## src/rtl/cc_psr_flags_pkg.sv

```systemverilog
// cc_psr_flags_pkg: shared constants for the PSR icc register and the
// Bicc/Ticc condition resolver (condition codes, icc bit indices, FSM states).
package cc_psr_flags_pkg;

    // icc bit positions inside the 4-bit {N,Z,V,C} vector
    localparam int ICC_N = 3;
    localparam int ICC_Z = 2;
    localparam int ICC_V = 1;
    localparam int ICC_C = 0;

    // SPARC Bicc condition field encodings
    localparam logic [3:0] BN   = 4'b0000;
    localparam logic [3:0] BE   = 4'b0001;
    localparam logic [3:0] BLE  = 4'b0010;
    localparam logic [3:0] BL   = 4'b0011;
    localparam logic [3:0] BLEU = 4'b0100;
    localparam logic [3:0] BCS  = 4'b0101;
    localparam logic [3:0] BNEG = 4'b0110;
    localparam logic [3:0] BVS  = 4'b0111;
    localparam logic [3:0] BA   = 4'b1000;
    localparam logic [3:0] BNE  = 4'b1001;
    localparam logic [3:0] BG   = 4'b1010;
    localparam logic [3:0] BGE  = 4'b1011;
    localparam logic [3:0] BGU  = 4'b1100;
    localparam logic [3:0] BCC  = 4'b1101;
    localparam logic [3:0] BPOS = 4'b1110;
    localparam logic [3:0] BVC  = 4'b1111;

    // Resolver sequencing states
    typedef enum logic [1:0] {
        ST_IDLE    = 2'd0,
        ST_SETTLE  = 2'd1,
        ST_RESOLVE = 2'd2
    } psr_state_t;

endpackage

```

## src/rtl/cc_psr_flags_if.sv

```systemverilog
// cc_psr_flags_if: ALU flag, PSR read/write and condition-request signals
// between the control unit (master) and the PSR flag block (slave).
interface cc_psr_flags_if #(
    parameter int DATAWIDTH_BUS  = 32,
    parameter int DATAWIDTH_COND = 4
);
    logic                      CC_PSR_overflow_InLow;
    logic                      CC_PSR_carry_InLow;
    logic                      CC_PSR_negative_InLow;
    logic                      CC_PSR_zero_InLow;
    logic                      CC_PSR_setFlags_In;
    logic                      CC_PSR_write_In;
    logic [DATAWIDTH_BUS-1:0]  CC_PSR_data_InBUS;
    logic [DATAWIDTH_COND-1:0] CC_PSR_condition_InBUS;
    logic                      CC_PSR_evaluate_In;
    logic [DATAWIDTH_BUS-1:0]  CC_PSR_data_OutBUS;
    logic [3:0]                CC_PSR_icc_OutBUS;
    logic                      CC_PSR_taken_Out;
    logic                      CC_PSR_done_Out;
    logic                      CC_PSR_busy_Out;

    modport master (
        output CC_PSR_overflow_InLow, CC_PSR_carry_InLow, CC_PSR_negative_InLow,
               CC_PSR_zero_InLow, CC_PSR_setFlags_In, CC_PSR_write_In,
               CC_PSR_data_InBUS, CC_PSR_condition_InBUS, CC_PSR_evaluate_In,
        input  CC_PSR_data_OutBUS, CC_PSR_icc_OutBUS, CC_PSR_taken_Out,
               CC_PSR_done_Out, CC_PSR_busy_Out
    );

    modport slave (
        input  CC_PSR_overflow_InLow, CC_PSR_carry_InLow, CC_PSR_negative_InLow,
               CC_PSR_zero_InLow, CC_PSR_setFlags_In, CC_PSR_write_In,
               CC_PSR_data_InBUS, CC_PSR_condition_InBUS, CC_PSR_evaluate_In,
        output CC_PSR_data_OutBUS, CC_PSR_icc_OutBUS, CC_PSR_taken_Out,
               CC_PSR_done_Out, CC_PSR_busy_Out
    );
endinterface

```

## src/rtl/cc_condition_eval.sv

```systemverilog
// cc_condition_eval: purely combinational SPARC condition evaluation of a
// 4-bit cond field against {N,Z,V,C}; shared by branch and trap logic.
module cc_condition_eval
    import cc_psr_flags_pkg::*;
(
    input  logic [3:0] cond,
    input  logic [3:0] icc,
    output logic       taken
);

    logic n;
    logic z;
    logic v;
    logic c;

    assign n = icc[ICC_N];
    assign z = icc[ICC_Z];
    assign v = icc[ICC_V];
    assign c = icc[ICC_C];

    // Upper eight codes are the complements of the lower eight
    always_comb begin
        taken = 1'b0;
        case (cond)
            BN:      taken = 1'b0;
            BE:      taken = z;
            BLE:     taken = z | (n ^ v);
            BL:      taken = n ^ v;
            BLEU:    taken = c | z;
            BCS:     taken = c;
            BNEG:    taken = n;
            BVS:     taken = v;
            BA:      taken = 1'b1;
            BNE:     taken = ~z;
            BG:      taken = ~(z | (n ^ v));
            BGE:     taken = ~(n ^ v);
            BGU:     taken = ~(c | z);
            BCC:     taken = ~c;
            BPOS:    taken = ~n;
            BVC:     taken = ~v;
            default: taken = 1'b0;
        endcase
    end

endmodule

```

## src/rtl/cc_psr_flags.sv

```systemverilog
// cc_psr_flags: architectural icc register with ALU capture and wrpsr load,
// PSR readback, and a request/done branch-condition resolver.
module cc_psr_flags
    import cc_psr_flags_pkg::*;
#(
    parameter int DATAWIDTH_BUS  = 32,
    parameter int DATAWIDTH_COND = 4,
    parameter int ICC_LSB        = 20
) (
    input  logic          CC_PSR_CLOCK_50,
    input  logic          CC_PSR_RESET_InLow,
    cc_psr_flags_if.slave psr_bus
);

    logic [3:0]                icc_reg;
    logic [DATAWIDTH_COND-1:0] cond_reg;
    psr_state_t                state;
    psr_state_t                state_next;
    logic                      taken_reg;
    logic                      done_reg;
    logic                      eval_taken;
    logic                      icc_update;
    logic                      accept;
    logic [DATAWIDTH_BUS-1:0]  data_out;
    logic                      unused_data;

    // Only the icc field of the wrpsr word is stored; the rest is folded here
    assign unused_data = ^psr_bus.CC_PSR_data_InBUS;

    assign icc_update = psr_bus.CC_PSR_write_In | psr_bus.CC_PSR_setFlags_In;
    assign accept     = psr_bus.CC_PSR_evaluate_In && (state == ST_IDLE);

    // icc register: wrpsr beats ALU capture; ALU flags arrive active low
    always_ff @(posedge CC_PSR_CLOCK_50 or negedge CC_PSR_RESET_InLow) begin
        if (!CC_PSR_RESET_InLow) begin
            icc_reg <= 4'b0000;
        end else if (psr_bus.CC_PSR_write_In) begin
            icc_reg <= psr_bus.CC_PSR_data_InBUS[ICC_LSB +: 4];
        end else if (psr_bus.CC_PSR_setFlags_In) begin
            icc_reg <= ~{psr_bus.CC_PSR_negative_InLow, psr_bus.CC_PSR_zero_InLow,
                         psr_bus.CC_PSR_overflow_InLow, psr_bus.CC_PSR_carry_InLow};
        end
    end

    // Resolver state register
    always_ff @(posedge CC_PSR_CLOCK_50 or negedge CC_PSR_RESET_InLow) begin
        if (!CC_PSR_RESET_InLow) begin
            state <= ST_IDLE;
        end else begin
            state <= state_next;
        end
    end

    // Next state: a same-cycle flag update forces one settle cycle so the
    // resolution sees the new icc
    always_comb begin
        state_next = state;
        case (state)
            ST_IDLE: begin
                if (psr_bus.CC_PSR_evaluate_In) begin
                    state_next = icc_update ? ST_SETTLE : ST_RESOLVE;
                end
            end
            ST_SETTLE:  state_next = ST_RESOLVE;
            ST_RESOLVE: state_next = ST_IDLE;
            default:    state_next = ST_IDLE;
        endcase
    end

    // Latch the condition field only when a request is accepted in IDLE
    always_ff @(posedge CC_PSR_CLOCK_50 or negedge CC_PSR_RESET_InLow) begin
        if (!CC_PSR_RESET_InLow) begin
            cond_reg <= BN;
        end else if (accept) begin
            cond_reg <= psr_bus.CC_PSR_condition_InBUS;
        end
    end

    cc_condition_eval u_cond_eval (
        .cond  (cond_reg[3:0]),
        .icc   (icc_reg),
        .taken (eval_taken)
    );

    // Registered result: done pulses once per RESOLVE, taken holds until the next one
    always_ff @(posedge CC_PSR_CLOCK_50 or negedge CC_PSR_RESET_InLow) begin
        if (!CC_PSR_RESET_InLow) begin
            taken_reg <= 1'b0;
            done_reg  <= 1'b0;
        end else begin
            done_reg <= (state == ST_RESOLVE);
            if (state == ST_RESOLVE) begin
                taken_reg <= eval_taken;
            end
        end
    end

    // PSR readback word: icc in its field, everything else zero
    always_comb begin
        data_out = '0;
        data_out[ICC_LSB +: 4] = icc_reg;
    end

    assign psr_bus.CC_PSR_data_OutBUS = data_out;
    assign psr_bus.CC_PSR_icc_OutBUS  = icc_reg;
    assign psr_bus.CC_PSR_taken_Out   = taken_reg;
    assign psr_bus.CC_PSR_done_Out    = done_reg;
    assign psr_bus.CC_PSR_busy_Out    = (state != ST_IDLE);

endmodule
```

## src/flat_wrapper.sv

```systemverilog
// flat-port wrapper written by rule: the top's interface ports become plain ports
module cc_psr_flags_flat import cc_psr_flags_pkg::*;
#(
    parameter int DATAWIDTH_BUS  = 32,
    parameter int DATAWIDTH_COND = 4,
    parameter int ICC_LSB        = 20
)
  (CC_PSR_CLOCK_50, CC_PSR_RESET_InLow, psr_bus_CC_PSR_overflow_InLow, psr_bus_CC_PSR_carry_InLow, psr_bus_CC_PSR_negative_InLow, psr_bus_CC_PSR_zero_InLow, psr_bus_CC_PSR_setFlags_In, psr_bus_CC_PSR_write_In, psr_bus_CC_PSR_data_InBUS, psr_bus_CC_PSR_condition_InBUS, psr_bus_CC_PSR_evaluate_In, psr_bus_CC_PSR_data_OutBUS, psr_bus_CC_PSR_icc_OutBUS, psr_bus_CC_PSR_taken_Out, psr_bus_CC_PSR_done_Out, psr_bus_CC_PSR_busy_Out);
  cc_psr_flags_if #(.DATAWIDTH_BUS(DATAWIDTH_BUS), .DATAWIDTH_COND(DATAWIDTH_COND)) psr_bus_i ();
  input  logic CC_PSR_CLOCK_50;
  input  logic CC_PSR_RESET_InLow;
  input wire logic [$bits(psr_bus_i.CC_PSR_overflow_InLow)-1:0] psr_bus_CC_PSR_overflow_InLow;
  input wire logic [$bits(psr_bus_i.CC_PSR_carry_InLow)-1:0] psr_bus_CC_PSR_carry_InLow;
  input wire logic [$bits(psr_bus_i.CC_PSR_negative_InLow)-1:0] psr_bus_CC_PSR_negative_InLow;
  input wire logic [$bits(psr_bus_i.CC_PSR_zero_InLow)-1:0] psr_bus_CC_PSR_zero_InLow;
  input wire logic [$bits(psr_bus_i.CC_PSR_setFlags_In)-1:0] psr_bus_CC_PSR_setFlags_In;
  input wire logic [$bits(psr_bus_i.CC_PSR_write_In)-1:0] psr_bus_CC_PSR_write_In;
  input wire logic [$bits(psr_bus_i.CC_PSR_data_InBUS)-1:0] psr_bus_CC_PSR_data_InBUS;
  input wire logic [$bits(psr_bus_i.CC_PSR_condition_InBUS)-1:0] psr_bus_CC_PSR_condition_InBUS;
  input wire logic [$bits(psr_bus_i.CC_PSR_evaluate_In)-1:0] psr_bus_CC_PSR_evaluate_In;
  output wire logic [$bits(psr_bus_i.CC_PSR_data_OutBUS)-1:0] psr_bus_CC_PSR_data_OutBUS;
  output wire logic [$bits(psr_bus_i.CC_PSR_icc_OutBUS)-1:0] psr_bus_CC_PSR_icc_OutBUS;
  output wire logic [$bits(psr_bus_i.CC_PSR_taken_Out)-1:0] psr_bus_CC_PSR_taken_Out;
  output wire logic [$bits(psr_bus_i.CC_PSR_done_Out)-1:0] psr_bus_CC_PSR_done_Out;
  output wire logic [$bits(psr_bus_i.CC_PSR_busy_Out)-1:0] psr_bus_CC_PSR_busy_Out;
  assign psr_bus_i.CC_PSR_overflow_InLow = psr_bus_CC_PSR_overflow_InLow;
  assign psr_bus_i.CC_PSR_carry_InLow = psr_bus_CC_PSR_carry_InLow;
  assign psr_bus_i.CC_PSR_negative_InLow = psr_bus_CC_PSR_negative_InLow;
  assign psr_bus_i.CC_PSR_zero_InLow = psr_bus_CC_PSR_zero_InLow;
  assign psr_bus_i.CC_PSR_setFlags_In = psr_bus_CC_PSR_setFlags_In;
  assign psr_bus_i.CC_PSR_write_In = psr_bus_CC_PSR_write_In;
  assign psr_bus_i.CC_PSR_data_InBUS = psr_bus_CC_PSR_data_InBUS;
  assign psr_bus_i.CC_PSR_condition_InBUS = psr_bus_CC_PSR_condition_InBUS;
  assign psr_bus_i.CC_PSR_evaluate_In = psr_bus_CC_PSR_evaluate_In;
  assign psr_bus_CC_PSR_data_OutBUS = psr_bus_i.CC_PSR_data_OutBUS;
  assign psr_bus_CC_PSR_icc_OutBUS = psr_bus_i.CC_PSR_icc_OutBUS;
  assign psr_bus_CC_PSR_taken_Out = psr_bus_i.CC_PSR_taken_Out;
  assign psr_bus_CC_PSR_done_Out = psr_bus_i.CC_PSR_done_Out;
  assign psr_bus_CC_PSR_busy_Out = psr_bus_i.CC_PSR_busy_Out;
  cc_psr_flags #(.DATAWIDTH_BUS(DATAWIDTH_BUS), .DATAWIDTH_COND(DATAWIDTH_COND), .ICC_LSB(ICC_LSB)) u_core (.CC_PSR_CLOCK_50(CC_PSR_CLOCK_50), .CC_PSR_RESET_InLow(CC_PSR_RESET_InLow), .psr_bus(psr_bus_i));
endmodule
```

## config.mk

```make
export PLATFORM = ihp-sg13g2
export DESIGN_NAME = cc_psr_flags_flat
export DESIGN_NICKNAME = d
export VERILOG_FILES = /design/src/rtl/cc_psr_flags_pkg.sv /design/src/rtl/cc_psr_flags_if.sv /design/src/rtl/cc_condition_eval.sv /design/src/rtl/cc_psr_flags.sv /design/src/flat_wrapper.sv
export SDC_FILE = /design/constraint.sdc
export NUM_CORES = 1
export LEC_CHECK = 0
export BUFFER_PORTS_ARGS = -buffer_cell sg13g2_buf_2
export CAP_MARGIN = 40
export CORE_AREA = 18 18 81 84
export CTS_CLUSTER_DIAMETER = 60
export DETAILED_ROUTE_END_ITERATION = 6
export DIE_AREA = 0 0 99 102
export PLACE_DENSITY = 0.74
export SETUP_SLACK_MARGIN = 0.05
export SLEW_MARGIN = 10
export SYNTH_ARGS = -nofsm -noshare
export SYNTH_HDL_FRONTEND = slang
export SYNTH_SLANG_ARGS = --single-unit
```

## constraint.sdc

```tcl
create_clock -name CC_PSR_CLOCK_50 -period 1.9 [get_ports CC_PSR_CLOCK_50]
set_input_delay 0.38 -clock CC_PSR_CLOCK_50 [delete_from_list [all_inputs] [get_ports CC_PSR_CLOCK_50]]
set_output_delay 0.38 -clock CC_PSR_CLOCK_50 [all_outputs]
set_load 0.01 [all_outputs]
```

-- After elaboration in Yosys (flattened, before gate mapping)
Cells that the tools add are included.
- word-level logic and storage cells: 46
- flip-flop bits (word level): 12
- input port bits: 45
- output and inout bits: 39
- bitwise operators: 12
- equality and inequality tests: 18
- reductions and logical operators: 5
- mux-type cells: 6
- operators with widths (operator ; count):
    $eq 4x4->1 const B ; 8
    $eq 4x3->1 const B ; 4
    $pmux 1 s16 ; 1
    $eq 4x2->1 const B ; 2
    $mux 4 ; 2
    $not 1->1 ; 7
    $eq 4x1->1 const B ; 1
    $logic_not 4->1 ; 1
    $mux 2 ; 2
    $not 4->4 ; 1
    $pmux 2 s2 ; 1
    $reduce_bool 2->1 ; 2
    $or 1x1->1 ; 3
    $eq 2x1->1 const B ; 1
    $eq 2x2->1 const B ; 1
    $logic_not 2->1 ; 1
    $ne 2x2->1 const B ; 1
    $logic_and 1x1->1 ; 1
    $xor 1x1->1 ; 1

-- Depth between registers and ports, before layout
Gate-level depths: netlist of the first run.
- depth in word-level cells: 4
- gate-level depth with buffers: 4
- mapped depth without buffers: 4

-- Modules after synthesis
A second synthesis of the first run with hierarchy kept.
- cells, all modules: 87
- area, all modules: 1290.0 µm²
- by module, submodules not included (module ; cells an instance ; area an instance (µm²) ; instances ; sequential area each (µm²)):
    cc_psr_flags ; 75 ; 1148.5 ; 1 ; 587.9
    cc_condition_eval ; 12 ; 141.5 ; 1 ; 0.0

-- Least setup slack after synthesis of the first run
OpenSTA, ideal clock, no wires.
- kind: input port to flip-flop
- from: input psr_bus_CC_PSR_setFlags_In
- to: register u_core.icc_reg[2], in the netlist u_core.psr_bus.CC_PSR_icc_OutBUS[2]
- path buffers: 1
- stages: 4
- setup slack: 1.024 ns
- library setup time: 0.119 ns
- data required time: 1.781 ns
- data arrival time: 0.757 ns
- cells stage by stage: buf_1 > nand2b_1 > a21oi_1 > a21o_1
- cells in the longest elaborated chain, start to end: 1
- RTL lines (item ; line ; RTL):
    start: declaration ; flat_wrapper.sv:16 ; input wire logic [$bits(psr_bus_i.CC_PSR_setFlags_In)-1:0] psr_bus_CC_PSR_setFlags_In;
    $reduce_bool 2->1 (no line) ; n/a ;
    end signal: assignment ; cc_psr_flags.sv:38 ; icc_reg <= psr_bus.CC_PSR_data_InBUS[ICC_LSB +: 4];
    end signal: assignment ; cc_psr_flags.sv:40 ; icc_reg <= ~{psr_bus.CC_PSR_negative_InLow, psr_bus.CC_PSR_zero_InLow,
    end: declaration ; cc_psr_flags.sv:15 ; logic [3:0] icc_reg;
Every way passes these cells.
A chain may end at the register's enable or synchronous reset.

-- Worst setup path in the final report of the first run
- from: register u_core.state[0]
- to: output psr_bus_CC_PSR_busy_Out
- cells in the longest elaborated chain, start to end: 1
- RTL lines (item ; line ; RTL):
    start: declaration ; cc_psr_flags.sv:17 ; psr_state_t state;
    start signal: assignment ; cc_psr_flags.sv:50 ; state <= state_next;
    $reduce_bool 2->1 ; cc_psr_flags.sv:108 ; assign psr_bus.CC_PSR_busy_Out = (state != ST_IDLE);
    end: declaration ; flat_wrapper.sv:25 ; output wire logic [$bits(psr_bus_i.CC_PSR_busy_Out)-1:0] psr_bus_CC_PSR_busy_Out;
Every way passes these cells.

==> results of run 1 <==
==> per-stage QoR <==
stage          utilization  instances
2_1_floorplan            -        120
3_3_place_gp        0.3783        115
3_5_place_dp        0.3783        115
4_1_cts             0.3851        118
5_1_grt             0.3851        118
6_report            0.3851        118
==> routing by layer <==
metal	vias up	global-route usage	routed length [µm]
Metal2	249	0.08839	1243
Metal5	-	0	0
Metal4	0	0	75
Metal3	19	0.07098	1501
Metal1	304	-	-
==> cells in the mapped netlist (all sizes together) <==
master	instances
a21o	1
a21oi	3
a221oi	1
and2	1
and3	1
and4	2
buf	35
dfrbpq	12
inv	2
mux2	4
nand2	6
nand2b	4
nand3	1
nor2	3
nor2b	4
o21ai	8
or2	2
or4	1
tielo	1
xor2	1
==> final timing paths <==
kind,to,slack [ns],cells after the start
setup / recovery,psr_bus_CC_PSR_busy_Out,0.95,2
hold / removal,u_core.state[1]$_DFFE_PN0P_,0.27,1
setup reg to reg,u_core.psr_bus.CC_PSR_taken_Out$_DFFE_PN0P_,0.97,4
hold reg to reg,u_core.state[1]$_DFFE_PN0P_,0.27,1
max in group asynchronous,u_core.cond_reg[0]$_DFFE_PN0P_,1.21,2
min in group asynchronous,u_core.psr_bus.CC_PSR_icc_OutBUS[0]$_DFFE_PN0P_,0.43,1
==> final cells by class <==
| cell class | count | area share |
|---|---|---|
| sequential | 12 | 0.3807 |
| tie | 28 | 0.1316 |
| clock buffer | 3 | 0.01763 |
| multi-input combinational | 43 | 0.2902 |
| timing repair buffer | 30 | 0.1727 |
| inverter | 2 | 0.007051 |
==> worst register-to-register path, stage by stage (launching register included) <==
cell      delay, ns
dfrbpq_1       0.23
xor2_1         0.12
o21ai_1        0.15
a221oi_1       0.12
or4_1          0.21
==> cell families (layout without fill, tap and decap cells) <==
group / Yosys count / count (layout) / synth area share
simple gates: 25 / 25 / 0.1787
xor+xnor: 1 / 1 / 0.01108
mux: 4 / 4 / 0.05540
other cells: 1 / 28 / 0.005540
buf+inv: 37 / 35 / 0.2036
compound gates: 13 / 13 / 0.09695
flops: 12 / 12 / 0.4488
==> power by group <==
part           switching, µW  internal (µW)
combinational           62.9           68.4
sequential              25.0            395
clock                   44.9           31.5
==> qor.yml, run 1 <==
place.port_buffers: 27
whs_ns: 0.2691
total_power_uw: 628.1
diodes: 0
final_area_um2: 1544
ys_ff_latch: 12
r2r-start: "u_core.psr_bus.CC_PSR_icc_OutBUS[1]$_DFFE_PN0P_"
taps: 0
min_from: "u_core.state[1]$_DFFE_PN0P_"
start_util: 0.3267
fin_worst_skew_ns: 0.002298
critical_path_class: "register to output port"
ys_seq_area_frac: 0.4488
startpoint_type: "register"
min_period_over_period: 0.4986
dp_hpwl_mm: 2.455
grt_pass1_vias: 586
gp_congestion: 0.5639
track_usage: 0.03953
clockBufferDepth: 2
placed_area_um2: 1517
root_buffer: "buf_2"
status: "completed"
overflow: 0
vias: 572
relSlewSlack: 0.9236
rsz0062_at_grt: "no"
cp_top_family: "flip-flops"
hold_viol: 0
leakagePower_uw: 0.1606
grt_pass1_wl_mm: 4.233
crit_path_end_kind: "output port"
num_rows: 17
drive_above_1_share: 0.2627
cpMaxStageDelayCell: "dfrbpq_1"
critical_path.max_stage_delay_ns: 0.21
max_cap_violations: 0
path_max_fanout: 3
finish.net_count: 165
crit_buf_inv: 1
cts-buffers-inserted: 3
core_area_um2: 4010
synthDistinctLibCells: 22
finalCriticalPeriod_ns: 0.9474
cts_tree: "done"
dr.first_iter.drc_count: 41
synth_top_area_cell: "dfrbpq_1"
final_common_cell: "buf_2"
yosysTopAreaCellShare: 0.4488
crit_path_start: "u_core.state[0]$_DFFE_PN0P_"
cts_resized: 0
setup_ws_ns: 0.9526
wirelength_mm: 2.820
drc: 0
die_area_um2: 10100
syn_inst: 93
postRouteAntennaNets: 0
path_clk_slew_ns: 0.06
critPathArrivalTime_ns: 0.57
multi_input_area_um2: 448.2
cts_hold_buf: 0
slew_viol_final: 0
clock-sinks: 12
setup_violations: 0
grt_start_max_net_pins: 8
mostFrequentLayoutCells: "30 x buf_2, 28 x tielo, 12 x dfrbpq_1"
fillers: 256
clock_latency_ns: 0.16
powerDensity_nw_per_um2: 406.8
syn_to_final_growth_pct: 17.87
io_pins: 84
wl_per_cell_um: 23.90
fp.dieW_um: 99
die_h_um: 102
vias_per_cell: 4.847
synth_area_um2: 1310
synth_warnings: 1
syn_area_per_cell_um2: 14.09
drv_fanout: 0
worstPathCellList: "or2_1 -> buf_2"
holdCritPathClass: "register to register"
antenna_found_initial: 0
max_freq_mhz: 1056
regArea_um2: 587.9
fin_tns_setup_ns: 0
worst_slew_pin_slew_ns: 0.1917
post_cts.repair.setup_buffers: 0
max-vdd-ir-drop_uv: 2439
cp.required_ns: 1.52
drt_pass1_iterations: 4
ctsHtreeMaxLevel: 1
place_ws_ns: 0.9492
synthTopCellsByArea: "dfrbpq_1 45%, buf_1 19%, mux2_1 5.5%, o21ai_1 5.5%, nand2_1 3.3%"
Power figures use the tool's default switching activity.
==> inputs of run 2 (changes only) <==
--- a/config.mk
+++ b/config.mk
@@ -5,13 +5,13 @@
 export SDC_FILE = /design/constraint.sdc
 export NUM_CORES = 1
 export LEC_CHECK = 0
+export ABC_AREA = 1
 export BUFFER_PORTS_ARGS = -buffer_cell sg13g2_buf_2
 export CAP_MARGIN = 40
-export CORE_AREA = 18 18 81 84
+export CORE_UTILIZATION = 35
 export CTS_CLUSTER_DIAMETER = 60
 export DETAILED_ROUTE_END_ITERATION = 6
-export DIE_AREA = 0 0 99 102
-export PLACE_DENSITY = 0.74
+export PLACE_DENSITY = 0.77
 export SETUP_SLACK_MARGIN = 0.05
 export SLEW_MARGIN = 10
 export SYNTH_ARGS = -nofsm -noshare
==> constraint.sdc (replaced) <==
create_clock -name CC_PSR_CLOCK_50 -period 0.8 [get_ports CC_PSR_CLOCK_50]
set_input_delay 0.16 -clock CC_PSR_CLOCK_50 [delete_from_list [all_inputs] [get_ports CC_PSR_CLOCK_50]]
set_output_delay 0.16 -clock CC_PSR_CLOCK_50 [all_outputs]
set_load 0.01 [all_outputs]
==> qor.yml, run 2 <==
status: "finished, violations left"
violations: "negative setup slack"
placedCellCount: 143
wirelength_mm: 3.361
io_pins: 84
grt_pass1_vias: 735
setup_violations: 1
cts-buffers-inserted: 3
cp.required_ns: 0.85
postRouteAntennaNets: 0
worst_slew_pin_slew_ns: 0.1564
worstPathCellList: "buf_1 -> nor3_2 -> nor2_1 -> nand3_1 -> nand3_1 -> nand2_1 -> nand2_1 -> nand2_1"
setup_ws_ns: -0.01928
grt_start_max_net_pins: 9
overflow: 0
wl_per_cell_um: 21.68
finalCriticalPeriod_ns: 0.8193
whs_ns: 0.1690
path_max_fanout: 5
root_buffer: "buf_2"
wl_metal4_um: 177
synth_warnings: 1
final_area_um2: 1901
holdCritPathClass: "input pin to register"
synth_top_area_cell: "dfrbpq_1"
place.port_buffers: 27
syn_area_per_cell_um2: 12.11
max_freq_mhz: 1221
crit_path_end_kind: "register"
max-vdd-ir-drop_uv: 7013
synth_most_common_cell: "buf_1"
critical_path.max_stage_delay_ns: 0.23
antenna_found_initial: 0
ys_seq_area_frac: 0.4186
hold_viol: 0
drv_fanout: 0
critPathArrivalTime_ns: 0.87
drt_pass1_iterations: 4
min_period_over_period: 1.024
fp.dieW_um: 98.35
core_area_um2: 3803
powerDensity_nw_per_um2: 878.8
die_area_um2: 9672
synth_flop_cell: "dfrbpq_1"
clock-sinks: 12
path_clk_slew_ns: 0.06
grt_pass1_wl_mm: 4.723
synthDistinctLibCells: 18
startpoint_type: "register"
path_common_cell: "nand2_1"
yosysTopAreaCellShare: 0.4186
placed_area_um2: 1653
stdcell_count: 155
rsz0062_at_grt: "yes"
final_common_cell: "buf_2"
start_util: 0.3693
die_h_um: 98.35
drive_above_1_share: 0.3806
cts_tree: "done"
synthTopCellsByArea: "dfrbpq_1 42%, buf_1 17%, nand2_1 9.8%, nand3_1 7.8%, nor2_1 4.1%"
leakagePower_uw: 0.1294
vias: 738
finish.net_count: 202
drc: 0
slew_viol_final: 0
metal2_length_mm: 1.549
dr.first_iter.drc_count: 42
diodes: 0
gp_congestion: 0.5961
max_cap_violations: 0
cpMaxStageDelayCell: "dfrbpq_2"
mostFrequentLayoutCells: "29 x buf_2, 28 x tielo, 17 x nand2_1"
route.metal3.wl_mm: 1.634
clock_latency_ns: 0.16
syn_to_final_growth_pct: 35.40
num_rows: 16
track_usage: 0.04710
critical_path_class: "register to register"
synthTopCellsByCount: "32 x buf_1, 19 x nand2_1, 12 x dfrbpq_1, 12 x nand3_1, 9 x inv_1"
ys_ff_latch: 12
synth_area_um2: 1404
taps: 0
dp_hpwl_mm: 2.649
clockBufferDepth: 2
relSlewSlack: 0.9376
syn_inst: 116
vias_per_cell: 4.761
fin_worst_skew_ns: 0.0003912
ctsHtreeMaxLevel: 1
run 2: worst paths after layout:
path                                                                  from                                              end  slack [ns]  cells past startpoint
min                                             psr_bus_CC_PSR_evaluate_In                      u_core.state[1]$_DFFE_PN0P_        0.17                      3
max in group asynchronous                               CC_PSR_RESET_InLow  u_core.psr_bus.CC_PSR_icc_OutBUS[0]$_DFFE_PN0P_        0.41                      2
max                        u_core.psr_bus.CC_PSR_icc_OutBUS[3]$_DFFE_PN0P_      u_core.psr_bus.CC_PSR_taken_Out$_DFFE_PN0P_       -0.02                      8
min in group asynchronous                               CC_PSR_RESET_InLow                   u_core.cond_reg[1]$_DFFE_PN0P_        0.24                      1
max reg2reg                u_core.psr_bus.CC_PSR_icc_OutBUS[3]$_DFFE_PN0P_      u_core.psr_bus.CC_PSR_taken_Out$_DFFE_PN0P_       -0.02                      8
min reg2reg                                    u_core.state[0]$_DFFE_PN0P_         u_core.psr_bus.CC_PSR_done_Out$_DFF_PN0_        0.28                      1
run 2: area by class of cell:
| type | count | area, µm² |
|---|---|---|
| inverter | 12 | 83.46 |
| multi-input combinational | 58 | 513.5 |
| tie | 28 | 203.2 |
| fill | 239 | 1901 |
| timing repair buffer | 42 | 473.6 |
| sequential | 12 | 600.6 |
| clock buffer | 3 | 27.22 |
run 2: worst max-delay path, delay by kind of cell, from the launching register on:
| kind | cells | cell delay (ns) |
|---|---|---|
| flip-flops | 1 | 0.23 |
| AND/OR/NAND/NOR | 7 | 0.40 |
| buffers and inverters | 1 | 0.09 |
run 2: through the flow:
| step | utilization | setup slack [ns] | total power [µW] | TNS, ns |
|---|---|---|---|---|
| final | 0.5000 | -0.01928 | 1671 | -0.01928 |
| after detailed placement | 0.4346 | 0.002833 | 1364 | 0 |
| after CTS | 0.4509 | 0.02669 | 1568 | 0 |
| after floorplan | - | 0.06432 | 1248 | 0 |
| after global placement | 0.4346 | 0.02158 | 1352 | 0 |
| after global routing | 0.5000 | -0.1056 | 1772 | -0.1550 |
run 2: logic make-up after synthesis:
| logic type | synth area share |
|---|---|
| other | 0.005168 |
| and+or+nand+nor | 0.2791 |
| DFF | 0.4186 |
| AOI/OAI and AO/OA | 0.06974 |
| buffers and inverters | 0.2274 |
run 2: power by group:
group          total [µW]  switching (µW)  internal [µW]
Sequential           1010            67.1            943
Combinational         474             246            228
Clock                 188             113           74.9
run 2: metal layers:
layer / global-route usage / share of wire
Metal2: 0.1105 / 0.46
Metal3: 0.08124 / 0.49
Metal5: 0 / 0
Metal4: 0 / 0.053
run 2: what timing repair did:
item	CTS	global route
setup endpoints to repair	5	12
hold buffers	0	0
resized for setup	7	20
pin swaps	0	3
setup buffers	2	7
==> inputs of run 3 (changes only) <==
--- a/config.mk
+++ b/config.mk
@@ -12,6 +12,7 @@
 export CTS_CLUSTER_DIAMETER = 60
 export DETAILED_ROUTE_END_ITERATION = 6
 export PLACE_DENSITY = 0.77
+export REMOVE_ABC_BUFFERS = 1
 export SETUP_SLACK_MARGIN = 0.05
 export SLEW_MARGIN = 10
 export SYNTH_ARGS = -nofsm -noshare
==> qor.yml, run 3 (same netlist as run 2, synthesis figures left out) <==
holdCritPathClass: "input pin to register"
leakagePower_uw: 0.1335
crit_path_end_kind: "register"
min_period_over_period: 1.007
hold_viol: 0
clock_latency_ns: 0.16
vias: 681
syn_to_final_growth_pct: 25.45
wirelength_mm: 3.136
metal2_length_mm: 1.948
rsz0062_at_grt: "yes"
core_area_um2: 3803
worst_slew_pin_slew_ns: 0.2591
finalCriticalPeriod_ns: 0.8056
diodes: 0
critical_path_class: "register to register"
placedCellCount: 143
wl_per_cell_um: 21.48
cts_hold_buf: 0
worstPathCellList: "nand3_1 -> nand2_1 -> nor2b_1 -> nand2_1 -> nand3_1 -> nand2_1 -> nand2_2 -> nand2_2"
max_freq_mhz: 1241
fin_worst_skew_ns: 0.002522
track_usage: 0.04499
relSlewSlack: 0.8967
max_cap_violations: 0
start_util: 0.3693
antenna_found_initial: 0
io_pins: 84
setup_ws_ns: -0.005648
num_rows: 16
taps: 0
status: "finished, violations left"
drive_above_1_share: 0.3493
postRouteAntennaNets: 0
clockBufferDepth: 2
cts-buffers-inserted: 3
critPathArrivalTime_ns: 0.86
cpMaxStageDelayCell: "dfrbpq_2"
dp_hpwl_mm: 2.713
cp.required_ns: 0.85
mostFrequentLayoutCells: "31 x buf_2, 28 x tielo, 17 x nand2_1"
stdcell_count: 146
dr.first_iter.drc_count: 34
vias_per_cell: 4.664
drv_fanout: 0
fillers: 255
regArea_um2: 598.8
grt_start_max_net_pins: 9
finish.net_count: 193
route.metal3.wl_mm: 1.126
path_common_cell: "nand2_1"
place.port_buffers: 27
grt_pass1_vias: 715
fp.dieW_um: 98.35
path_max_fanout: 5
slew_viol_final: 0
final_common_cell: "buf_2"
crit_buf_inv: 0
critical_path.max_stage_delay_ns: 0.23
setup_violations: 1
clock-sinks: 12
powerDensity_nw_per_um2: 914.1
violations: "negative setup slack"
total_power_uw: 1610
drt_pass1_iterations: 4
die_h_um: 98.35
wl_metal4_um: 62
die_area_um2: 9672
max-vdd-ir-drop_uv: 9108
root_buffer: "buf_2"
fin_tns_setup_ns: -0.005648
cts_tree: "done"
multi_input_area_um2: 497.1
path_clk_slew_ns: 0.06
grt_pass1_wl_mm: 4.658
drc: 0
ctsHtreeMaxLevel: 1
overflow: 0
gp_congestion: 0.5123
startpoint_type: "register"
cp_top_family: "simple AND/OR/NAND/NOR gates"
run 3: per-layer routing:
layer	up-vias	track usage	part of all wire
Metal4	0	0	0.020
Metal2	296	0.1302	0.62
Metal3	14	0.05919	0.36
Metal1	371	-	-
Metal5	-	0	0
run 3: worst register-to-register path, delay by kind of cell (launching register included):
kind             cells  stage delay, ns
AND/OR/NAND/NOR      8            0.46
flip-flops           1            0.23
run 3: final timing paths:
| check | start | endpoint | slack [ns] | cells after the start |
|---|---|---|---|---|
| worst max-delay path | u_core.cond_reg[1]$_DFFE_PN0P_ | u_core.psr_bus.CC_PSR_taken_Out$_DFFE_PN0P_ | -0.006 | 8 |
| worst min-delay path | psr_bus_CC_PSR_condition_InBUS[0] | u_core.cond_reg[0]$_DFFE_PN0P_ | 0.17 | 3 |
| worst max register to register | u_core.cond_reg[1]$_DFFE_PN0P_ | u_core.psr_bus.CC_PSR_taken_Out$_DFFE_PN0P_ | -0.006 | 8 |
| worst min register to register | u_core.state[1]$_DFFE_PN0P_ | u_core.state[1]$_DFFE_PN0P_ | 0.27 | 1 |
| max in group asynchronous | CC_PSR_RESET_InLow | u_core.psr_bus.CC_PSR_icc_OutBUS[1]$_DFFE_PN0P_ | 0.39 | 2 |
| min in group asynchronous | CC_PSR_RESET_InLow | u_core.psr_bus.CC_PSR_done_Out$_DFF_PN0_ | 0.21 | 1 |
run 3: per-stage QoR:
stage / hold WS [ns] / utilization / setup WS (ns) / area (µm²)
after floorplan: 0.2264 / - / 0.03761 / 1359
after global placement: 0.2363 / 0.4337 / 0.01566 / 1649
after detailed placement: 0.2387 / 0.4337 / -0.05241 / 1649
after CTS: 0.1615 / 0.4442 / -0.01107 / 1689
after global routing: 0.1591 / 0.4633 / -0.1035 / 1762
final: 0.1686 / 0.4633 / -0.005648 / 1762
run 3: repair_timing:
item,CTS,global route
gates resized for setup,6,11
pin swaps,3,1
endpoints found under the setup margin,7,11
setup buffers,0,1
run 3: where the power goes:
part,switching (µW),internal [µW]
Combinational,235,185
Sequential,62.8,941
Clock,112,74.9
run 3: area by class of cell:
cell class,instances,area share
Clock buffer,3,0.01545
Inverter,12,0.04531
Multi-Input combinational cell,58,0.2822
Sequential cell,12,0.3399
Tie cell,28,0.1153
Timing Repair Buffer,33,0.2019
